File: src/rtl/muldiv_unit.sv
`default_nettype none
// ============================================================================
// Module   : muldiv_unit
// Purpose  : Iterative HI/LO multiply/divide unit for MULT/MULTU/DIV/DIVU.
//            It executes one bit per cycle and also services MTHI/MTLO writes.
//            Define MULDIV_DIV_EN to build the divide datapath.
// Revision : 1.0 - initial release
// ============================================================================
module muldiv_unit #(
   parameter int WIDTH = 32
) (
   input  logic             clock,
   input  logic             reset,
   input  logic             start,
   input  logic [1:0]       op,
   input  logic [WIDTH-1:0] numberA,
   input  logic [WIDTH-1:0] numberB,
   input  logic             hiWrite,
   input  logic             loWrite,
   input  logic [WIDTH-1:0] writeData,
   output logic             busy,
   output logic             done,
   output logic [WIDTH-1:0] hi,
   output logic [WIDTH-1:0] lo
);

   localparam int                 c_CNT_W = (WIDTH > 1) ? $clog2(WIDTH) : 1;
   localparam logic [c_CNT_W-1:0] c_LAST  = c_CNT_W'(WIDTH - 1);

   localparam logic [1:0] c_IDLE = 2'd0;
   localparam logic [1:0] c_RUN  = 2'd1;
   localparam logic [1:0] c_FIX  = 2'd2;

   logic [1:0]         r_state;
   logic [1:0]         w_state_nxt;
   logic [c_CNT_W-1:0] r_cnt;
   logic [WIDTH-1:0]   r_p;        // upper product half / partial remainder
   logic [WIDTH-1:0]   r_q;        // multiplier, then lower product half / quotient
   logic [WIDTH-1:0]   r_m;        // multiplicand / divisor magnitude
   logic               r_sign_q;
   logic [WIDTH-1:0]   r_hi;
   logic [WIDTH-1:0]   r_lo;
   logic               r_busy;
   logic               r_done;

   logic               w_op_ok;
   logic               w_accept;
   logic               w_step;
   logic               w_fix;

   logic               w_neg_a;
   logic               w_neg_b;
   logic [WIDTH-1:0]   w_mag_a;
   logic [WIDTH-1:0]   w_mag_b;

   logic [WIDTH:0]     w_mul_sum;
   logic [2*WIDTH-1:0] w_prod;
   logic [2*WIDTH-1:0] w_prod_fix;

`ifdef MULDIV_DIV_EN
   logic               r_is_div;
   logic               r_sign_r;
   logic [WIDTH-1:0]   r_a_raw;
   logic [WIDTH:0]     w_div_shift;
   logic [WIDTH:0]     w_div_diff;
   logic               w_div_ok;
   logic [WIDTH-1:0]   w_quo_fix;
   logic [WIDTH-1:0]   w_rem_fix;

   assign w_op_ok = 1'b1;
`else
   // Without the divide datapath, DIV/DIVU requests are simply not accepted.
   assign w_op_ok = ~op[1];
`endif

   assign w_accept = start & w_op_ok & (r_state == c_IDLE);

   // Signed ops work on magnitudes; the sign is re-applied in FIX.
   assign w_neg_a = ~op[0] & numberA[WIDTH-1];
   assign w_neg_b = ~op[0] & numberB[WIDTH-1];
   assign w_mag_a = w_neg_a ? (~numberA + 1'b1) : numberA;
   assign w_mag_b = w_neg_b ? (~numberB + 1'b1) : numberB;

   // ---------------- FSM: state register ----------------
   always_ff @(posedge clock) begin
      if (reset) begin
         r_state <= c_IDLE;
      end else begin
         r_state <= w_state_nxt;
      end
   end

   // ---------------- FSM: next state ----------------
   always_comb begin
      w_state_nxt = r_state;
      case (r_state)
         c_IDLE:  if (w_accept) w_state_nxt = c_RUN;
         c_RUN:   if (r_cnt == c_LAST) w_state_nxt = c_FIX;
         c_FIX:   w_state_nxt = c_IDLE;
         default: w_state_nxt = c_IDLE;
      endcase
   end

   // ---------------- FSM: outputs ----------------
   always_comb begin
      w_step = 1'b0;
      w_fix  = 1'b0;
      case (r_state)
         c_RUN:   w_step = 1'b1;
         c_FIX:   w_fix  = 1'b1;
         default: ;
      endcase
   end

   // ---------------- datapath ----------------
   assign w_mul_sum  = {1'b0, r_p} + (r_q[0] ? {1'b0, r_m} : {(WIDTH+1){1'b0}});
   assign w_prod     = {r_p, r_q};
   assign w_prod_fix = r_sign_q ? (~w_prod + 1'b1) : w_prod;

`ifdef MULDIV_DIV_EN
   // Restoring step: bit WIDTH of the difference is the borrow.
   assign w_div_shift = {r_p, r_q[WIDTH-1]};
   assign w_div_diff  = w_div_shift - {1'b0, r_m};
   assign w_div_ok    = ~w_div_diff[WIDTH];
   assign w_quo_fix   = r_sign_q ? (~r_q + 1'b1) : r_q;
   assign w_rem_fix   = r_sign_r ? (~r_p + 1'b1) : r_p;
`endif

   always_ff @(posedge clock) begin
      if (reset) begin
         r_cnt    <= '0;
         r_p      <= '0;
         r_q      <= '0;
         r_m      <= '0;
         r_sign_q <= 1'b0;
`ifdef MULDIV_DIV_EN
         r_is_div <= 1'b0;
         r_sign_r <= 1'b0;
         r_a_raw  <= '0;
`endif
      end else if (w_accept) begin
         r_cnt    <= '0;
         r_p      <= '0;
         r_q      <= w_mag_a;
         r_m      <= w_mag_b;
         r_sign_q <= w_neg_a ^ w_neg_b;
`ifdef MULDIV_DIV_EN
         r_is_div <= op[1];
         r_sign_r <= w_neg_a;
         r_a_raw  <= numberA;
`endif
      end else if (w_step) begin
         r_cnt <= r_cnt + 1'b1;
`ifdef MULDIV_DIV_EN
         if (r_is_div) begin
            r_p <= w_div_ok ? w_div_diff[WIDTH-1:0] : w_div_shift[WIDTH-1:0];
            r_q <= {r_q[WIDTH-2:0], w_div_ok};
         end else begin
            r_p <= w_mul_sum[WIDTH:1];
            r_q <= {w_mul_sum[0], r_q[WIDTH-1:1]};
         end
`else
         r_p <= w_mul_sum[WIDTH:1];
         r_q <= {w_mul_sum[0], r_q[WIDTH-1:1]};
`endif
      end
   end

   // HI/LO: written by FIX or by MTHI/MTLO while idle (including the done cycle).
   always_ff @(posedge clock) begin
      if (reset) begin
         r_hi <= '0;
         r_lo <= '0;
      end else if (w_fix) begin
`ifdef MULDIV_DIV_EN
         if (r_is_div) begin
            if (r_m == '0) begin
               r_hi <= r_a_raw;
               r_lo <= '1;
            end else begin
               r_hi <= w_rem_fix;
               r_lo <= w_quo_fix;
            end
         end else begin
            r_hi <= w_prod_fix[2*WIDTH-1:WIDTH];
            r_lo <= w_prod_fix[WIDTH-1:0];
         end
`else
         r_hi <= w_prod_fix[2*WIDTH-1:WIDTH];
         r_lo <= w_prod_fix[WIDTH-1:0];
`endif
      end else if (r_state == c_IDLE) begin
         if (hiWrite) r_hi <= writeData;
         if (loWrite) r_lo <= writeData;
      end
   end

   always_ff @(posedge clock) begin
      if (reset) begin
         r_busy <= 1'b0;
         r_done <= 1'b0;
      end else begin
         r_busy <= (w_state_nxt != c_IDLE);
         r_done <= w_fix;
      end
   end

   assign busy = r_busy;
   assign done = r_done;
   assign hi   = r_hi;
   assign lo   = r_lo;

endmodule
`default_nettype wire

File: config.mk
export PLATFORM = asap7
export DESIGN_NAME = muldiv_unit
export DESIGN_NICKNAME = d
export VERILOG_FILES = /design/src/rtl/muldiv_unit.sv
export SDC_FILE = /design/constraint.sdc
export NUM_CORES = 1
export LEC_CHECK = 0
export BUFFER_PORTS_ARGS = -buffer_cell BUFx2_ASAP7_75t_R
export CORE_UTILIZATION = 45
export CORNER = TC
export CTS_BUF_LIST = BUFx8_ASAP7_75t_R
export DETAILED_ROUTE_END_ITERATION = 12
export HOLD_SLACK_MARGIN = 15.0
export PLACE_DENSITY = 0.68
export SYNTH_ARGS = -nofsm -noshare
export SYNTH_HDL_FRONTEND = slang
export SYNTH_SLANG_ARGS = --single-unit
File: constraint.sdc
# times in ps, capacitances in fF
create_clock -name clock -period 613 [get_ports clock]
set_clock_uncertainty 5 [all_clocks]
set_input_delay 122.6 -clock clock [delete_from_list [all_inputs] [get_ports clock]]
set_output_delay 122.6 -clock clock [all_outputs]
set_load 10 [all_outputs]
After elaboration in Yosys (flattened, before gate mapping)
Cells that the tools add are included.
{"block": "word_totals", "ff_bits": 170, "input_bits": 103, "out_inout_bits": 66, "elab_cells": 54}
{"block": "classes", "n_addsub": 5, "n_eq_ne": 3, "muxes": 17, "n_bitwise": 10, "reduce_logical": 9}
{"cell": "$mux W32", "count": 11}
{"cell": "$add A32 B1 Y32 const B", "count": 2}
{"cell": "$add A64 B1 Y64 const B", "count": 1}
{"cell": "$mux W64", "count": 1}
{"cell": "$not A32 Y32", "count": 2}
{"cell": "$not A64 Y64", "count": 1}
{"cell": "$add A32 B32 Y33", "count": 1}
{"cell": "$reduce_bool A2 Y1", "count": 5}
{"cell": "$add A5 B1 Y5 const B", "count": 1}
{"cell": "$eq A5 B5 Y1 const B", "count": 1}
{"cell": "$and A1 B1 Y1", "count": 4}
{"cell": "$mux W2", "count": 2}
{"cell": "$pmux W2 S2", "count": 1}
{"cell": "$reduce_and A2 Y1", "count": 2}
{"cell": "$eq A2 B1 Y1 const B", "count": 1}
{"cell": "$eq A2 B2 Y1 const B", "count": 1}
{"cell": "$logic_not A2 Y1", "count": 1}
{"cell": "$mux W1", "count": 2}
{"cell": "$not A1 Y1", "count": 2}
{"cell": "$reduce_or A2 Y1", "count": 1}
{"cell": "$xor A1 B1 Y1", "count": 1}

Logic depth before layout (Yosys ltp)
Gate-level depths: netlist (run 1).
{"block": "depth", "ltp_word": 6, "depth_mapped": 17}

Least setup slack after synthesis (run 1)
No wires, ideal clock.
{"block": "synth_path", "kind": "register to register", "from": "reg r_q[0]", "to": "reg r_p[17]", "setup_time_ps": 20.3, "arrival_time_ps": 574.0, "required_ps": 587.7, "slack_ps": 13.7, "stages_incl_launch_ff": 18, "path_buffers": 6, "synth_period_minus_slack_ps": 599.3, "cell_sequence": "DFFHQNx1 > BUFx2 > BUFx2 > BUFx2 > BUFx2 > BUFx2 > BUFx2 > OR2x2 > FAx1 > INVx1 > AO221x1 > OAI22x1 > AO22x1 > AO221x1 > AOI22x1 > OA211x2 > XNOR2x2 > AO22x1"}
{"block": "synth_between", "elab_chain_len": 2}
{"element": "from (decl)", "line_no": "38", "rtl": "logic [WIDTH-1:0] r_q;"}
{"element": "from (signal assigned)", "line_no": "144", "rtl": "r_q <= w_mag_a;"}
{"element": "from (signal assigned)", "line_no": "164", "rtl": "r_q <= {w_mul_sum[0], r_q[WIDTH-1:1]};"}
{"element": "$mux W32", "line_no": "116", "rtl": "assign w_mul_sum = {1'b0, r_p} + (r_q[0] ? {1'b0, r_m} : {(WIDTH+1){1'b0}});"}
{"element": "$add A32 B32 Y33", "line_no": "116"}
{"element": "to (signal assigned)", "line_no": "163", "rtl": "r_p <= w_mul_sum[WIDTH:1];"}
{"element": "to (decl)", "line_no": "37", "rtl": "logic [WIDTH-1:0] r_p;"}
No other way between the ends.
A chain may end at the register's enable or synchronous reset.

Worst setup path after layout (run 1)
{"block": "layout_path", "from": "reg r_q[0]", "to": "reg r_p[23]"}
The elaborated chain is that of the path after synthesis.

==> metrics, run 1 <==
vias in the first global route=14,000; Area Overhead vs Synth=6.12%; Ant. Diodes=0; Fmax achieved=1950 MHz; post-synthesis xor/xnor area fraction=13.2%; clock latency at the later pin of the worst-skew pair=69 ps; simple-gate share of the synthesized area=25.5%; die area=550 um2; Final Max Tran Viols=0; asr flop ratio synth=0%; Power per Cell Area=4160 nW/um2; Worst setup startpoint=r_q[0]$_SDFFE_PP0P_; Final Total Pwr=0.915 mW; Int Power=between 0.5 and 0.6 mW; Peak supply drop=between 1500 and 2000 uV; clock power share=26.8%; die height=approximately 23 um; CP max FO=87; GRT Resource Usage Total=a little over a tenth; share of cells above drive strength 1=a little over two fifths; Leak=between 150 and 200 nW; hold-fix buffers at CTS=0; crit start category=flip-flop; Resized cells post-CTS=0; first drt pass iteration count=5; Gate Count Post-Synth=between 1,500 and 2,000; clock slew at reported path FFs=21 ps; first-pass GRT wire length=7680 um; Via Count=about 16,000; drt first-iter violations=417; H-tree depth=4; critical path type=reg -> reg; core area=~460 um2; Crit Reg-Reg Startpoint=r_q[0]$_SDFFE_PP0P_; RSZ-0062 raised after global routing=no; I/O pins=about 170; Worst path max stage delay=90 ps; TritonCTS Sinks=170; combinational group share of total power=30.4%; CP Data Required Time=~670 ps; Initial Utilization=45.4%; syn nets=approximately 1,800; Syn Std Cell Area=just over 200 um2; Setup TNS=0 ps; post-route antenna net violation count=0; Hold Path Class=reg -> reg; largest net degree at the start of global routing=99; final count of negative-setup-slack endpoints=0; number of synthesized register bits=170; sw frac=34.6%; WP data arrival=around 570 ps; sequential share of power=42.8%; CP cell instances=BUFx6f > NOR2x1 > XNOR2x2 > NAND2x1 > OR2x2 > OR5x1 > OA211x2 > AO21x1 > AND4x1 > OR3x1; crit path time final=512 ps; max_slew headroom=around 8.3%; Least-Margin Pin Slew=294 ps; Synth Warn #=1; placer congestion estimate=0.594; Setup Buffers After CTS=0; drt total wl=5150 um; Synth cell types=35; status=finished, final reports clean; total CTS buffers=17; Hold Violations, Final=0; Compound-Gate Fraction of Synth Area=27.5%; Die W=23.5 um; nets@finish=1,884; Rows=between 70 and 80; largest family of logic cells by synthesized area=compound AO/OA/AOI/OAI gates; CP max-delay cell=DFFHQNx3; syn avg cell area=between 0.1 and 0.15 um2; Seq/Total Area, Yosys=23.9%; min-delay src=r_m[31]$_SDFFE_PP0P_; Adder-Cell Fraction of Synth Area=1.56%; DRC=0; Worst setup EP type=flip-flop; Vias per Instance=8.25; P_sw=0.316 mW; Remaining Overflow, GRT=0; routed length per instance=about 2.6 um; Max Cap Viol=0; Clock Tree Buf Depth=2; root buf cell=BUFx8; CTS tree=done; port bufs=168; HPWL after DPL=just under 4000 um; Post-synth top flop=DFFHQNx1; final period utilization=83.5%
through the flow:
step	hold WS, ps	worst slack (ps)	util (%)	instances	instance area [um2]
CTS	57.2	114	48.2	1951	220
global route	59.9	106	48.2	1951	220
finish	58.8	101	48.2	1951	220
detailed placement	57.2	37.5	47.1	1919	215
global placement	56.9	40.8	47.1	1919	215
floorplan	46.6	13.7	-	1728	207
layer usage:
metal  up-vias  routed length [um]  GRT usage (%)
M7           -                   0         0.0101
M1        6159                   -              -
M2        8831                2170           27.9
M4         116                 499           2.88
M3         989                2330           20.1
M6           0                   0              0
M5           2                 145           2.63
logic make-up after synthesis:
| group | Yosys count |
|---|---|
| fa+ha+maj | 24 |
| xor+xnor | 171 |
| compound gates | 497 |
| buf+inv | 290 |
| simple gates | 576 |
| flops | 170 |
state kept, by name (all words and copies together) (netlist names):
name      count
busy          1
r_cnt         5
r_m          32
r_state       2
r_q          32
done          1
r_p          32
lo           32
hi           32
r_sign_q      1
final timing paths:
| check | to | slack [ps] | depth (start not counted) |
|---|---|---|---|
| worst min-delay path | r_m[31]$_SDFFE_PP0P_ | 59 | 1 |
| worst max-delay path | r_p[23]$_SDFFE_PP0P_ | 101 | 10 |
| worst min register to register | r_m[31]$_SDFFE_PP0P_ | 59 | 1 |
| worst max register to register | r_p[23]$_SDFFE_PP0P_ | 101 | 10 |
synth_stat cells, types with 21 or more instances:
master / instances / share of area, %
OAI21x1: 26 / 1.5
AOI211x1: 47 / 4.0
DFFHQNx1: 170 / 24
OA21x2: 76 / 3.7
OR2x2: 53 / 2.2
OR3x1: 78 / 3.3
INVx1: 141 / 3.0
NOR2x1: 74 / 3.1
XOR2x2: 44 / 3.4
AO21x1: 146 / 6.2
OA211x2: 124 / 7.0
AND5x1: 21 / 1.2
BUFx2: 149 / 5.2
AND3x1: 60 / 2.5
AND2x2: 75 / 3.2
AND4x1: 33 / 1.6
MAJx2: 23 / 1.5
OR4x1: 32 / 1.6
NAND2x1: 130 / 5.5
XNOR2x2: 126 / 9.8
AO22x1: 26 / 1.6
placed cells by master, fill, tap and decap left out, drive strengths merged:
cell type	netlist	final
OA21	76	76
AO22	26	26
NOR2	74	74
AND4	33	33
NAND3	2	2
OA211	124	124
NAND2	130	130
OR4	32	32
AO21	146	146
NOR3	6	6
AND2	75	75
OR5	12	12
OA22	5	5
XNOR2	127	127
AOI21	12	12
OA31	2	2
BUF	149	199
FA	1	1
AND3	60	60
OR3	78	78
AOI22	7	7
AO32	12	12
OAI22	3	3
XOR2	44	44
OAI21	26	26
AO221	7	7
AOI211	47	47
AO211	3	3
DFFHQN	170	170
OR2	53	53
MAJ	23	23
CKINVDC	0	4
AO222	1	1
AND5	21	21
INV	141	152
critical path, delay by kind of cell (launching register included):
kind	cells	cell delay [ps]
flip-flops	1	90
AO/OA/AOI/OAI	2	81
XOR/XNOR	1	39
AND/OR/NAND/NOR	6	185
buffers and inverters	1	56
power by group through the flow:
stage,Combinational [mW],Sequential [mW],Clock [mW]
floorplan,0.250,0.383,0
global placement,0.275,0.403,0
detailed placement,0.276,0.403,0
CTS,0.277,0.391,0.248
global route,0.289,0.393,0.259
finish,0.278,0.391,0.246
cell type report:
type	instances	area (um2)
fillers	2316	236
multi-input cells	1268	141
flip-flops and latches	170	49.6
repair buffers	182	13.7
inverters	141	6.18
well taps	158	4.61
clock buffers	17	2.97
clock inverters	15	2.20
Power figures use the tool's default switching activity.
==> run 2: changes to the inputs <==
clock period = 430 ps   (was 613 ps; I/O delays follow)
==> run 2 against run 1 <==
  * The run now ends with setup timing unresolved
  * First-iteration DRC count fell by 1.4%
  * Maximum frequency rose by 18%
  * Clock power grew 42%
  * Die area unchanged
  * Flip-flop and latch count stayed put
  * Critical path depth is 1 higher
  * Cell count increased by 7.0%
  * Via count up 3.9%
  * Wire length rose by 2.9%
  * Largest cell class unchanged
==> metrics, run 2 (synthesized netlist as in run 1, its figures left out) <==
status=finished with violations; failing checks=setup timing; total CTS buffers=17 (unchanged); clock slew at reported path FFs=22 ps (about the same); FF-to-FF path depth=11 (+1); Max Cap Viol=0 (unchanged); Leak=222 nW (+13%); port bufs=168 (unchanged); most frequent cells in the layout=DFFHQNx1 (168), BUFx2 (168), AO21x1 (145); share of cells above drive strength 1=46.1% (+4.4 points); Peak supply drop=3910 uV (+100%); I/O pins=169 (unchanged); post-route antenna net violation count=0 (unchanged); Rows=79 (unchanged); Power per Cell Area=5740 nW/um2 (+38%); first drt pass iteration count=4 (-1); Vias per Instance=8.01 (-3.0%); min-delay src=reset; CP Data Required Time=486 ps (-185 ps); DRC=0 (unchanged); Worst setup EP type=flip-flop; Remaining Overflow, GRT=0 (unchanged); largest net degree at the start of global routing=71 (-28%); Area Overhead vs Synth=12.2%; final count of negative-setup-slack endpoints=4 (+4); final period utilization=101% (+17 points); Setup TNS=-12.6 ps (-12.6 ps); Die W=23.5 um (unchanged); combinational group share of total power=33.4% (+3.0 points); dpl cells=2,054 (+7.0%); WHS=29.1 ps (-29.7 ps); H-tree depth=4 (unchanged); core area=456 um2 (unchanged); drt first-iter violations=411 (-1.4%); CTS tree=done; RR Endpoint=r_p[23]$_SDFFE_PP0P_; RSZ-0062 raised after global routing=yes; GRT Resource Usage Total=11.3% (+0.40 points); Finished Core Util=51.0% (+2.8 points); sequential share of power=40.4% (-2.4 points); max_slew headroom=22.7% (+14 points); Final Total Pwr=1.33 mW (+46%); critical path type=reg -> reg; R2R Setup Slk=-4 ps (-105 ps); root buf cell=BUFx8; Ant. Diodes=0 (unchanged); sw frac=34.3% (-0.28 points); WP data arrival=490 ps (-79 ps); first-pass GRT wire length=7980 um (+3.9%); clock latency at the later pin of the worst-skew pair=69 ps (about the same); hold depth=2 (+1); CP max FO=43 (-51%); crit start category=flip-flop; fin worst setup slack=-4.34 ps (-105 ps); HPWL after DPL=4190 um (+7.0%); routed length per instance=2.54 um (-3.8%); die height=23.5 um (unchanged); Fmax achieved=2300 MHz (+18%); P_sw=0.457 mW (+45%); fin cells=2,088 (+7.0%); hold endpoint=r_sign_q$_SDFFE_PP0P_; Crit Reg-Reg Startpoint=r_q[0]$_SDFFE_PP0P_; die area=550 um2 (unchanged); Final Max Tran Viols=0 (unchanged); Clock Tree Buf Depth=2 (unchanged); Initial Utilization=45.4% (unchanged); clock power share=26.2% (-0.6 points); Least-Margin Pin Slew=247 ps (-46.2 ps); Int Power=0.876 mW (+46%); crit path time final=434 ps (-77.7 ps); vias in the first global route=14,800 (+5.7%); nets@finish=2,021 (+7.3%); Via Count=16,700 (+3.9%); drt total wl=5300 um (+2.9%); hold-fix buffers at CTS=0 (unchanged); placer congestion estimate=0.596 (+0.30%); TritonCTS Sinks=170 (unchanged); Hold Path Class=in -> reg; Hold Violations, Final=0 (unchanged)
run 2: cell count changes in the layout (fill, tap and decap cells not counted), sizes merged:
cell     previous run  this run
BUF               199       336
INV               152       153
CKINVDC             4         3
run 2: final cells by class:
cell class	count	area, um2
inverters	141	6.18
multi-input cells	1268	141
repair buffers	319	26.4
clock buffers	17	2.97
fillers	2409	224
clock inverters	15	2.04
well taps	158	4.61
flip-flops and latches	170	49.6
run 2: repair_timing:
action,CTS,global route
pin swaps,1,1
resized for setup,1,0
endpoints found under the setup margin,4,16
setup buffers,0,2
run 2: power groups by stage:
stage,logic (mW),registers [mW],clock network [mW]
2_1_floorplan,0.360,0.546,0
3_3_place_gp,0.441,0.555,0
3_5_place_dp,0.443,0.556,0
4_1_cts,0.445,0.538,0.353
5_1_grt,0.463,0.540,0.365
6_report,0.446,0.539,0.350
run 2: metal layers:
| metal | routed length, um | global-route usage, % |
|---|---|---|
| M6 | 0 | 0 |
| M5 | 131 | 2.59 |
| M4 | 520 | 2.36 |
| M3 | 2460 | 21.8 |
| M2 | 2190 | 28.5 |
| M7 | 0 | 0 |
run 2: worst max-delay path by stage:
stage,slack [ps],startpoint,end
after floorplan,-80,r_q[0]$_SDFFE_PP0P_,r_p[17]$_SDFFE_PP0P_
after global placement,-24,numberB[0],r_m[30]$_SDFFE_PP0P_
after detailed placement,-30,numberB[0],r_m[30]$_SDFFE_PP0P_
after CTS,-1,r_q[0]$_SDFFE_PP0P_,hi[26]$_SDFFE_PP0P_
after global routing,-11,r_q[0]$_SDFFE_PP0P_,hi[26]$_SDFFE_PP0P_
final,-4,r_q[0]$_SDFFE_PP0P_,r_p[23]$_SDFFE_PP0P_
run 2: critical path, stage by stage, from the launching register on:
cell and delay [ps]:
DFFHQNx3 74, BUFx3 31, BUFx10 32, NOR2x1 23, XNOR2x2 30, NAND2x1 12
OR2x2 26, OR5x1 45, OA211x2 46, AO21x2 34, AND4x1 20, OR3x1 27
run 2: per-stage QoR:
stage               setup WS [ps]  instance area, um2
finish                      -4.34                 232
CTS                         -1.47                 232
detailed placement          -29.5                 227
global route                -10.6                 232
floorplan                   -80.0                 208
global placement            -24.2                 227
==> run 3: changes to the inputs <==
PLACE_DENSITY = 0.65   (was 0.68)
clock period = 464 ps   (was 430 ps; I/O delays follow)
==> run 3 against run 2 <==
  * The run now ends clean
  * Cell count is 2.6% lower
  * Hold slack improved by 24 ps
  * Combinational power shrank 11%
  * First-iteration DRC count grew 3.4%
  * Via count about the same
  * Sequential power down 6.9%
  * Non-clock buffer count shrank 54
  * Setup slack better by 11 ps
  * Clock power is 3% lower
  * Maximum frequency down 5.1%
  * Critical path depth stayed put
  * Register-to-register slack improved by 11 ps
==> metrics, run 3 (synthesized netlist as in run 1, its figures left out) <==
FILL cells=2,432 (+0.95%); Setup TNS=0 ps (+12.6 ps); drt total wl=5410 um (+2.1%); first-pass GRT wire length=8120 um (+1.7%); Crit Reg-Reg Startpoint=r_q[0]$_SDFFE_PP0P_; Least-Margin Pin Slew=264 ps (+16.7 ps); largest net degree at the start of global routing=71 (unchanged); status=finished, final reports clean; crit path time final=458 ps (+23.4 ps); hold-fix buffers at CTS=0 (unchanged); post-route antenna net violation count=0 (unchanged); most frequent cells in the layout=DFFHQNx1 (168), BUFx2 (168), AO21x1 (146); Power per Cell Area=5450 nW/um2 (-5.0%); most frequent CP cell=BUFx6f; share of cells above drive strength 1=44.5% (-1.6 points); TritonCTS Sinks=170 (unchanged); hold endpoint=r_q[28]$_SDFFE_PP0P_; clock latency at the later pin of the worst-skew pair=69 ps (about the same); RR Endpoint=r_p[23]$_SDFFE_PP0P_; Setup Buffers After CTS=0 (unchanged); Initial Utilization=45.4% (unchanged); nets@finish=1,967 (-2.7%); Leak=212 nW (-4.8%); M4 wire length=564 um (+8.5%); vias in the first global route=14,800 (-0.14%); HPWL after DPL=4230 um (+0.87%); CP max FO=52 (+21%); Hold Violations, Final=0 (unchanged); Worst path max stage delay=67 ps (-7 ps); CP Data Required Time=523 ps (+37 ps); final period utilization=98.6% (-2.4 points); total CTS buffers=17 (unchanged); Worst setup EP type=flip-flop; drt first-iter violations=425 (+3.4%); final count of negative-setup-slack endpoints=0 (-4); CTS tree=done; I/O pins=169 (unchanged); GRT Resource Usage Total=11.5% (+0.21 points); FF-to-FF path depth=11 (unchanged); crit start category=flip-flop; wl on M2=2240 um (+2.2%); DR WL M3=2470 um (+0.57%); Max Cap Viol=0 (unchanged); critical path type=reg -> reg; die height=23.5 um (unchanged); Remaining Overflow, GRT=0 (unchanged); Die W=23.5 um (unchanged); CP max-delay cell=DFFHQNx3; Resized cells post-CTS=0 (-1); port bufs=168 (unchanged); Area Overhead vs Synth=9.93%; H-tree depth=4 (unchanged); RSZ-0062 raised after global routing=no; routed length per instance=2.66 um (+4.8%); DRC=0 (unchanged); die area=550 um2 (unchanged); min-delay src=numberA[28]; core area=456 um2 (unchanged); placer congestion estimate=0.590 (-0.89%); Rows=79 (unchanged); CP cell instances=BUFx6f > BUFx6f > NOR2x1 > XNOR2x2 > NAND2x1 > OR2x2 > OR5x1 > OA211x2 > AO21x1 > AND4x1 > OR3x1; hold depth=3 (+1); first drt pass iteration count=5 (+1); max_slew headroom=17.5% (-5.2 points); Clock Tree Buf Depth=2 (unchanged); Hold Path Class=in -> reg; WP data arrival=516 ps (+26 ps); Fmax achieved=2180 MHz (-5.1%); Final Total Pwr=1.24 mW (-6.9%); Via Count=16,700 (-0.054%); Vias per Instance=8.21 (+2.6%); Ant. Diodes=0 (unchanged); clock slew at reported path FFs=20 ps (about the same); R2R Setup Slk=6 ps (+11 ps); Peak supply drop=2870 uV (-27%); root buf cell=BUFx8; Final Max Tran Viols=0 (unchanged)
-- run 3: critical path, delay by kind of cell, from the launching register on --
| family | cells | cell delay [ps] |
|---|---|---|
| buffers and inverters | 2 | 60 |
| AND/OR/NAND/NOR | 6 | 168 |
| AO/OA/AOI/OAI | 2 | 81 |
| XOR/XNOR | 1 | 37 |
| flip-flops | 1 | 67 |
-- run 3: cell type report --
type                       instances  area [um2]  area share [%]
multi-input combinational       1268         141            61.8
sequential                       170        49.6            21.8
inverter                         141        6.18            2.72
tap                              158        4.61            2.02
timing repair buffer             265        21.2            9.31
clock inverter                    15        2.49            1.10
clock buffer                      17        2.97            1.31
-- run 3: worst max-delay path by stage --
stage	startpoint	endpoint	depth (start not counted)
after global placement	numberA[4]	r_q[31]$_SDFFE_PP0P_	10
after CTS	r_q[0]$_SDFFE_PP0P_	r_p[13]$_SDFFE_PP0P_	13
after global routing	r_q[0]$_SDFFE_PP0P_	r_p[23]$_SDFFE_PP0P_	11
final	r_q[0]$_SDFFE_PP0P_	r_p[23]$_SDFFE_PP0P_	11
after detailed placement	numberA[4]	r_q[31]$_SDFFE_PP0P_	10
after floorplan	r_q[0]$_SDFFE_PP0P_	r_p[17]$_SDFFE_PP0P_	17
-- run 3: through the flow --
| step | area (um2) | cells | setup WS (ps) | hold slack (ps) | util (%) |
|---|---|---|---|---|---|
| after detailed placement | 222 | 2002 | -10.8 | 54.0 | 48.7 |
| after global routing | 228 | 2034 | 2.37 | 50.1 | 49.9 |
| after floorplan | 208 | 1728 | -47.0 | 46.6 | - |
| final | 228 | 2034 | 6.31 | 53.5 | 49.9 |
| after CTS | 228 | 2034 | 19.7 | 48.9 | 49.9 |
| after global placement | 222 | 2002 | -8.40 | 52.8 | 48.7 |
-- run 3: power breakdown --
group | total (mW) | internal [mW] | switching, mW
logic | 0.398 | 0.193 | 0.205
registers | 0.502 | 0.469 | 0.0337
clock network | 0.341 | 0.146 | 0.195
-- run 3: routing by layer --
| metal | part of all wire [%] | vias to the layer above | track usage [%] |
|---|---|---|---|
| M6 | 0.037 | 0 | 0 |
| M5 | 2.5 | 4 | 2.72 |
| M7 | 0 | - | 0 |
| M4 | 10 | 120 | 2.82 |
| M2 | 41 | 9167 | 29.1 |
| M3 | 46 | 1094 | 21.7 |
| M1 | - | 6324 | - |
